**src/rtl/multi_channel_dds.sv**
```systemverilog
// N-channel DDS waveform generator: per-channel phase accumulator, burst counter and
// IDLE/RUN/DONE control, producing DC/sine/saw/triangle/square samples two clocks after a tick.
module multi_channel_dds #(
  parameter int unsigned NUM_CH  = 4,
  parameter int unsigned PHASE_W = 32,
  parameter int unsigned OUT_W   = 16,
  parameter int unsigned CYC_W   = 16,
  parameter int unsigned LUT_AW  = 10
) (
  input  logic                        clk_i,
  input  logic                        rst_i,
  input  logic                        sample_tick_i,
  input  logic [NUM_CH-1:0]           start_i,
  input  logic [NUM_CH-1:0]           stop_i,
  input  logic [NUM_CH*3-1:0]         mode_i,
  input  logic [NUM_CH*PHASE_W-1:0]   freq_word_i,
  input  logic [NUM_CH*PHASE_W-1:0]   phase_offs_i,
  input  logic [NUM_CH*16-1:0]        duty_i,
  input  logic [NUM_CH*OUT_W-1:0]     dc_level_i,
  input  logic [NUM_CH*CYC_W-1:0]     cycles_i,
  output logic [NUM_CH*LUT_AW-1:0]    lut_addr_o,
  input  logic [NUM_CH*OUT_W-1:0]     lut_data_i,
  output logic [NUM_CH*OUT_W-1:0]     wave_o,
  output logic [NUM_CH-1:0]           wave_valid_o,
  output logic [NUM_CH-1:0]           busy_o,
  output logic [NUM_CH-1:0]           done_o
);

  // Only the top OUT_W+1 phase bits feed any waveform, so only those are registered.
  localparam int unsigned PW = OUT_W + 1;
  localparam logic [OUT_W-1:0] MaxVal = {1'b0, {(OUT_W-1){1'b1}}};
  localparam logic [OUT_W-1:0] NegMax = {1'b1, {(OUT_W-2){1'b0}}, 1'b1};

  typedef enum logic [1:0] {StIdle, StRun, StDone} state_e;

  for (genvar c = 0; c < NUM_CH; c++) begin : g_ch
    state_e              state_q, state_d;
    logic [2:0]          mode_q, mode_d;
    logic [PHASE_W-1:0]  fw_q, fw_d, offs_q, offs_d, acc_q, acc_d;
    logic [15:0]         duty_q, duty_d;
    logic [OUT_W-1:0]    dc_q, dc_d, wave_q, wave_d;
    logic [CYC_W-1:0]    cyc_q, cyc_d, cnt_q, cnt_d;
    logic [PW-1:0]       p_q, p_d;
    logic [LUT_AW-1:0]   addr_q, addr_d;
    logic                s1_vld_q, s1_vld_d, s1_last_q, s1_last_d;
    logic                vld_q, vld_d, done_q, done_d, busy_q, busy_d;
    logic [PHASE_W:0]    sum;
    logic [OUT_W-1:0]    u, tri_v, smp;
    logic [OUT_W-2:0]    f;
    logic                wrap, tick_run, last;

    always_comb begin
      state_d   = state_q;
      mode_d    = mode_q;
      fw_d      = fw_q;
      offs_d    = offs_q;
      duty_d    = duty_q;
      dc_d      = dc_q;
      cyc_d     = cyc_q;
      acc_d     = acc_q;
      cnt_d     = cnt_q;
      p_d       = p_q;
      addr_d    = addr_q;
      wave_d    = wave_q;
      s1_vld_d  = 1'b0;
      s1_last_d = 1'b0;
      vld_d     = 1'b0;
      done_d    = 1'b0;

      sum      = {1'b0, acc_q} + {1'b0, fw_q};
      wrap     = sum[PHASE_W];
      tick_run = sample_tick_i && (state_q == StRun) && !start_i[c] && !stop_i[c];
      last     = tick_run && wrap && (cyc_q != '0) && ((cnt_q + CYC_W'(1)) == cyc_q);

      u = p_q[PW-1 -: OUT_W];
      f = p_q[PW-3 -: OUT_W-1];
      case (p_q[PW-1 -: 2])
        2'd0:    tri_v = {1'b0, f};
        2'd1:    tri_v = MaxVal - {1'b0, f};
        2'd2:    tri_v = '0 - {1'b0, f};
        default: tri_v = {1'b0, f} - MaxVal;
      endcase
      case (mode_q)
        3'd1:    smp = lut_data_i[c*OUT_W +: OUT_W];
        3'd2:    smp = {~u[OUT_W-1], u[OUT_W-2:0]};
        3'd3:    smp = tri_v;
        3'd4:    smp = (p_q[PW-1 -: 16] < duty_q) ? MaxVal : NegMax;
        default: smp = dc_q;
      endcase

      // Stop wins over a simultaneous start.
      if (stop_i[c]) begin
        state_d = StIdle;
      end else if (start_i[c]) begin
        state_d = StRun;
        mode_d  = mode_i[c*3 +: 3];
        fw_d    = freq_word_i[c*PHASE_W +: PHASE_W];
        offs_d  = phase_offs_i[c*PHASE_W +: PHASE_W];
        duty_d  = duty_i[c*16 +: 16];
        dc_d    = dc_level_i[c*OUT_W +: OUT_W];
        cyc_d   = cycles_i[c*CYC_W +: CYC_W];
        acc_d   = '0;
        cnt_d   = '0;
      end else if (tick_run) begin
        p_d       = PW'((acc_q + offs_q) >> (PHASE_W - PW));
        addr_d    = p_d[PW-1 -: LUT_AW];
        acc_d     = sum[PHASE_W-1:0];
        s1_vld_d  = 1'b1;
        s1_last_d = last;
        if (wrap && (cyc_q != '0)) cnt_d = cnt_q + CYC_W'(1);
        if (last) state_d = StDone;
      end

      // The final burst sample still drains; anything in flight at a stop is dropped.
      if (stop_i[c]) begin
        wave_d = '0;
      end else if (s1_vld_q) begin
        wave_d = smp;
        vld_d  = 1'b1;
        done_d = s1_last_q;
      end else if (state_q != StRun) begin
        wave_d = '0;
      end

      busy_d = (state_d == StRun);
    end

    always_ff @(posedge clk_i or posedge rst_i) begin
      if (rst_i) begin
        state_q   <= StIdle;
        mode_q    <= '0;
        fw_q      <= '0;
        offs_q    <= '0;
        duty_q    <= '0;
        dc_q      <= '0;
        cyc_q     <= '0;
        acc_q     <= '0;
        cnt_q     <= '0;
        p_q       <= '0;
        addr_q    <= '0;
        wave_q    <= '0;
        s1_vld_q  <= 1'b0;
        s1_last_q <= 1'b0;
        vld_q     <= 1'b0;
        done_q    <= 1'b0;
        busy_q    <= 1'b0;
      end else begin
        state_q   <= state_d;
        mode_q    <= mode_d;
        fw_q      <= fw_d;
        offs_q    <= offs_d;
        duty_q    <= duty_d;
        dc_q      <= dc_d;
        cyc_q     <= cyc_d;
        acc_q     <= acc_d;
        cnt_q     <= cnt_d;
        p_q       <= p_d;
        addr_q    <= addr_d;
        wave_q    <= wave_d;
        s1_vld_q  <= s1_vld_d;
        s1_last_q <= s1_last_d;
        vld_q     <= vld_d;
        done_q    <= done_d;
        busy_q    <= busy_d;
      end
    end

    assign lut_addr_o[c*LUT_AW +: LUT_AW] = addr_q;
    assign wave_o[c*OUT_W +: OUT_W]       = wave_q;
    assign wave_valid_o[c]                = vld_q;
    assign busy_o[c]                      = busy_q;
    assign done_o[c]                      = done_q;
  end

endmodule

```
**config.mk**
```make
export PLATFORM = asap7
export DESIGN_NAME = multi_channel_dds
export DESIGN_NICKNAME = d
export VERILOG_FILES = /design/src/rtl/multi_channel_dds.sv
export SDC_FILE = /design/constraint.sdc
export NUM_CORES = 2
export LEC_CHECK = 0
export BUFFER_PORTS_ARGS = -buffer_cell BUFx2_ASAP7_75t_R
export CAP_MARGIN = 40
export CORE_AREA = 1.5 1.5 52.8 42.8
export CORNER = WC
export CTS_CLUSTER_SIZE = 12
export DETAILED_ROUTE_END_ITERATION = 12
export DIE_AREA = 0 0 54.3 44.3
export GPL_TIMING_DRIVEN = 0
export PLACE_DENSITY = 0.67
export SETUP_SLACK_MARGIN = 5.0
export SLEW_MARGIN = 20
export SYNTH_ARGS = -nofsm -noshare
export SYNTH_HDL_FRONTEND = slang
export SYNTH_SLANG_ARGS = --single-unit
```
**constraint.sdc**
```tcl
# times in ps, capacitances in fF
create_clock -name clk_i -period 9130 [get_ports clk_i]
set_input_delay 1826 -clock clk_i [delete_from_list [all_inputs] [get_ports clk_i]]
set_output_delay 1826 -clock clk_i [all_outputs]
set_load 2 [all_outputs]
```
# --- Yosys cells after proc, flatten, opt, wreduce, memory -nomap -nowiden ---
# Index checks and enable logic that the tools add are counted.
# W data, S select, Z words.
totals:
  reg_bits: 852
  wordCells: 320
  output_inout_bits: 116
classes:
  eq_ne: 40
  bitwise_logic: 12
  reduce_logical: 72
  order_cmp: 4
  n_mux: 100
  addsub: 24
op_table:
  columns: ["op", "count"]
  rows:
  - ["$mux W16", 28]
  - ["$mux W32", 8]
  - ["$pmux W16 S4", 4]
  - ["$pmux W16 S3", 4]
  - ["$add A32 B32 Y33", 4]
  - ["$add A32 B32 Y32", 4]
  - ["$add A16 B1 Y16 const B", 4]
  - ["$eq A16 B16 Y1", 4]
  - ["$lt A16 B16 Y1", 4]
  - ["$reduce_bool A16 Y1", 4]
  - ["$sub A1 B15 Y16 const A", 4]
  - ["$sub A15 B15 Y16 const A", 4]
  - ["$sub A15 B15 Y16 const B", 4]
  - ["$mux W1", 40]
  - ["$mux W2", 16]
  - ["$logic_and A1 B1 Y1", 28]
  - ["$eq A2 B1 Y1 const B", 12]
  - ["$eq A3 B2 Y1 const B", 8]
  - ["$reduce_and A3 Y1", 8]
  - ["$reduce_and A2 Y1", 8]
  - ["$reduce_bool A2 Y1", 8]
  - ["$eq A3 B1 Y1 const B", 4]
  - ["$eq A3 B3 Y1 const B", 4]
  - ["$not A1 Y1", 12]
  - ["other kinds (5)", 24]

# --- Depth between registers and ports, before layout ---
logic_depth:
  depth_word: 12
  mapped_depth: 15
  depth_no_buf: 14

# --- Least setup slack after synthesis ---
# Ideal clock, no wire load.
synth_path:
  path_kind: "input port to flip-flop"
  startpoint: "in stop_i[1]"
  endpoint: "reg g_ch[1].state_q[1]"
  cell_stages: 10
  setup_slack_ps: 6933.0
  n_path_buf: 2
  arrival_ps: 2163.8
  t_required_ps: 9096.7
  cell_sequence: "NOR2x1 > NAND2x1 > OR3x1 > AO21x1 > INVx1 > OA21x2 > AND4x1 > BUFx2 > OA211x2 > BUFx2"
synth_between:
  elab_chain_len: 9
synth_rtl:
  columns: ["item", "line", "text"]
  rows:
  - ["from (decl)", "14", "input logic [NUM_CH-1:0] stop_i,"]
  - ["$logic_not A1 Y1", "72", "tick_run = sample_tick_i && (state_q == StRun) && !start_i[c] && !stop_i[c];"]
  - ["$logic_and A1 B1 Y1", "72", null]
  - ["$logic_and A1 B1 Y1 (3 in a row)", "73", "last = tick_run && wrap && (cyc_q != '0) && ((cnt_q + CYC_W'(1)) == cyc_q);"]
  - ["$mux W2", "111", "if (last) state_d = StDone;"]
  - ["$mux W2", "104", "end else if (tick_run) begin"]
  - ["$mux W2", "94", "end else if (start_i[c]) begin"]
  - ["$mux W2 *", "92", "if (stop_i[c]) begin"]
  - ["via g_ch[1].state_d[1]", "37", "state_e state_q, state_d;"]
  - ["to (signal assigned)", "130", "state_q <= StIdle;"]
  - ["to (signal assigned)", "148", "state_q <= state_d;"]
  - ["to (decl)", "37", null]
# The timed path passes the listed nets; every way through them passes the cells marked *.
# A chain may end at the register's enable or synchronous reset.

==> impl_metrics.yaml <==
pwr:
  ir_drop_mv: 0.2299
  power_frac_seq_pct: 23.6
  share_comb_of_total_power_pct: 53.6
  p_leak_nw: 10120
  clock_power_share_pct: 22.8
  swShare_pct: 34.34
  switchingPower_uw: 151.1
  p_per_area_mw_per_mm2: 449.2
  p_int_uw: 278.8
timing:
  fmax_mhz: 436.9
  max_slew_margin_pct: 30.17
  setup-violations-final: 0
  fin_ws_ps: 6841
  hold_violations: 0
  tns_ps: 0
  min_period_ps: 2289
  rsz0062_at_grt: "false"
  skew_ps: 17.63
  drv_slew: 0
  fin_crit_sh_pct: 25.07
  tightest_slew_ps: 223.5
worst_setup_path:
  worstSetupEndpoint: "lut_addr_o[18]"
  r2r_slack_ps: 8212
  worstPathArrival_ps: 463
  r2r-start: "g_ch[2].fw_q[0]"
  crit_type: "flop to primary output"
  crit_fanout: 10
  crit_path_start_kind: "flop"
  endpoint_kind: "primary output"
  r2r-end: "g_ch[2].cnt_q[2]"
  startpoint: "g_ch[1].p_q[15]"
  rr_worst_depth: 15
  crit_required_ps: 7304
layout:
  area_growth_pct: 16.81
  fin_nets: 8169
  layout_common_cells: "BUFx2 (1109), DFFASRHQNx1 (812), TIEHIx1 (812)"
  fill_cells: 10490
  final_common_cell: "BUFx2"
  diodes: 0
  drive_above_1_share_pct: 44.68
clock_network:
  cts-root-buf: "BUFx16f"
  cts_setup_buffers: 0
  clk_latency_ps: 140
  htree_num_levels: 3
  cts_buffers: 77
  cts_hold_buf: 0
  cts_tree: "built"
  clockBufferDepth: 3
  cts.repair.resized: 0
  clock_sinks: 812
  clk_transition_reported_paths_ps: 18
die:
  io-pin-count: 651
  initial_utilization_pct: 39.87
  dieArea_mm2: 0.002405
  dieHeight_um: 44.30
  rows: 152
  core_region_area_mm2: 0.002103
  die_x_um: 54.30
detailed_routing:
  num_vias: 63270
  routed_wl_um: 21970
  via_per_inst: 7.815
  drt_iter0_drc: 1608
  drc: 0
  post_drt_wl_per_cell_um: 2.713
  drt-pass1-iter-count: 6
  ant_nets: 0
flow_run:
  drv_cap: 0
place:
  dpl.hpwl_um: 17400
  pre_cts_ws_ps: 6760
  port_buffers: 650
  globalplace.congestion: 0.6101
yosys:
  synthArstFlopShare_pct: 100.0
  yosys_warnings: 1
  synthTopCellsByArea: "DFFASRHQNx1 (37%), OA21x2 (9.3%), NAND2x1 (6.5%), XOR2x2 (5.8%), XNOR2x2 (5.1%)"
  synth_cell_type_count: 45
  postSynthRegisterBits: 812
  netlist.area_leader.share_pct: 36.71
  synth_top_flop_cell: "DFFASRHQNx1"
  syn_area_um2: 838.5
  synthCells: 6061
  yosysSeqAreaShare_pct: 36.71
  synth.avg_cell_area_um2: 0.1383
  synth_largest_area_cell: "DFFASRHQNx1"
global_routing:
  grt_max_degree: 33
  grt_pass1_wl_um: 32320
  grt-ovfl-total: 0
  groute.usage.overall_pct: 10.55
  grt_pass1_vias: 55550
min_path:
  hold_path_class: "flop to flop"
outcome:
  status: "finished, final reports clean"
-- metrics by stage --
step	utilization [%]	hold WS (ps)	power (mW)	std cells	instance area (um2)
3_5_place_dp	44.89	78.30	0.3388	8009	944.0
6_report	46.57	76.89	0.4400	8096	979.5
4_1_cts	46.57	76.81	0.4396	8096	979.5
5_1_grt	46.57	80.39	0.4543	8096	979.5
2_1_floorplan	-	76.49	0.3105	6872	874.0
3_3_place_gp	44.45	78.73	0.3408	7980	934.7
-- routing by layer --
metal,track usage (%),wire (um)
M7,0,0
M3,19.78,9845
M4,3.193,2581
M6,0,0
M5,2.322,805
M2,26.58,8734
-- Yosys cell counts (4+ instances only) --
master and count:
AND2x2 152, AND3x1 160, AND4x1 55, AND5x1 20, AO211x2 6, AO21x1 381
AO221x1 92, AO222x2 17, AO22x1 30, AO31x2 9, AO32x1 23, AOI211x1 9
AOI21x1 53, AOI221x1 6, AOI22x1 12, BUFx2 457, DFFASRHQNx1 812, FAx1 4
INVx1 509, MAJx2 266, NAND2x1 623, NAND3x1 13, NOR2x1 102, OA211x2 60
OA21x2 768, OA222x2 41, OA22x2 25, OA31x2 12, OAI21x1 246, OAI22x1 20
OR2x2 255, OR3x1 175, OR4x1 49, OR5x1 16, XNOR2x2 265, XOR2x2 301
-- worst max-delay path, stage by stage (launching register included) --
cell,delay (ps)
DFFASRHQNx1,116
BUFx2,68
INVx1,64
BUFx2,48
BUFx2,31
-- worst min-delay path by stage --
stage                      start        endpoint  depth (start not counted)
2_1_floorplan  g_ch[3].s1_last_q  g_ch[3].done_q                          1
3_3_place_gp   g_ch[0].s1_last_q  g_ch[0].done_q                          1
3_5_place_dp   g_ch[0].s1_last_q  g_ch[0].done_q                          1
4_1_cts        g_ch[3].s1_last_q  g_ch[3].done_q                          1
5_1_grt        g_ch[0].s1_last_q  g_ch[0].done_q                          1
6_report       g_ch[3].s1_last_q  g_ch[3].done_q                          1
-- kinds of logic after synthesis --
family	share of synthesized area [%]
compound gates	24.05
simple gates	17.37
buf+inv	6.734
flops	36.71
xor+xnor	10.87
fa+ha+maj	4.260
other cells	0.005216
-- flip-flops by register name (all words and copies together), names as in the netlist --
| signal | cells |
|---|---|
| g_ch.acc_q | 128 |
| g_ch.busy_q | 4 |
| g_ch.cnt_q | 64 |
| g_ch.cyc_q | 64 |
| g_ch.dc_q | 64 |
| g_ch.done_q | 4 |
| g_ch.duty_q | 64 |
| g_ch.fw_q | 128 |
| g_ch.mode_q | 12 |
| g_ch.offs_q | 128 |
| g_ch.p_q | 68 |
| g_ch.s1_last_q | 4 |
| g_ch.s1_vld_q | 4 |
| g_ch.state_q | 8 |
| g_ch.vld_q | 4 |
| g_ch.wave_q | 64 |
-- power groups by stage --
stage	Clock, mW	Sequential, mW	Combinational, mW
finish	0.100	0.104	0.236
floorplan	0	0.106	0.205
global route	0.105	0.105	0.245
detailed placement	0	0.105	0.234
global placement	0	0.110	0.231
CTS	0.101	0.104	0.235
-- cell type report --
class                           instances  area [um2]  area share (%)
Inverter                              509       22.31           2.278
Timing Repair Buffer                  679       56.63           5.782
Buffer                                465       34.20           3.492
Clock buffer                           81       33.39           3.409
Sequential cell                       812       307.8           31.43
Clock inverter                          6       2.041          0.2084
Tap cell                              458       13.36           1.364
Tie cell                              812       35.52           3.626
Multi-Input combinational cell       4274       474.2           48.41
Power figures use the tool's default switching activity.
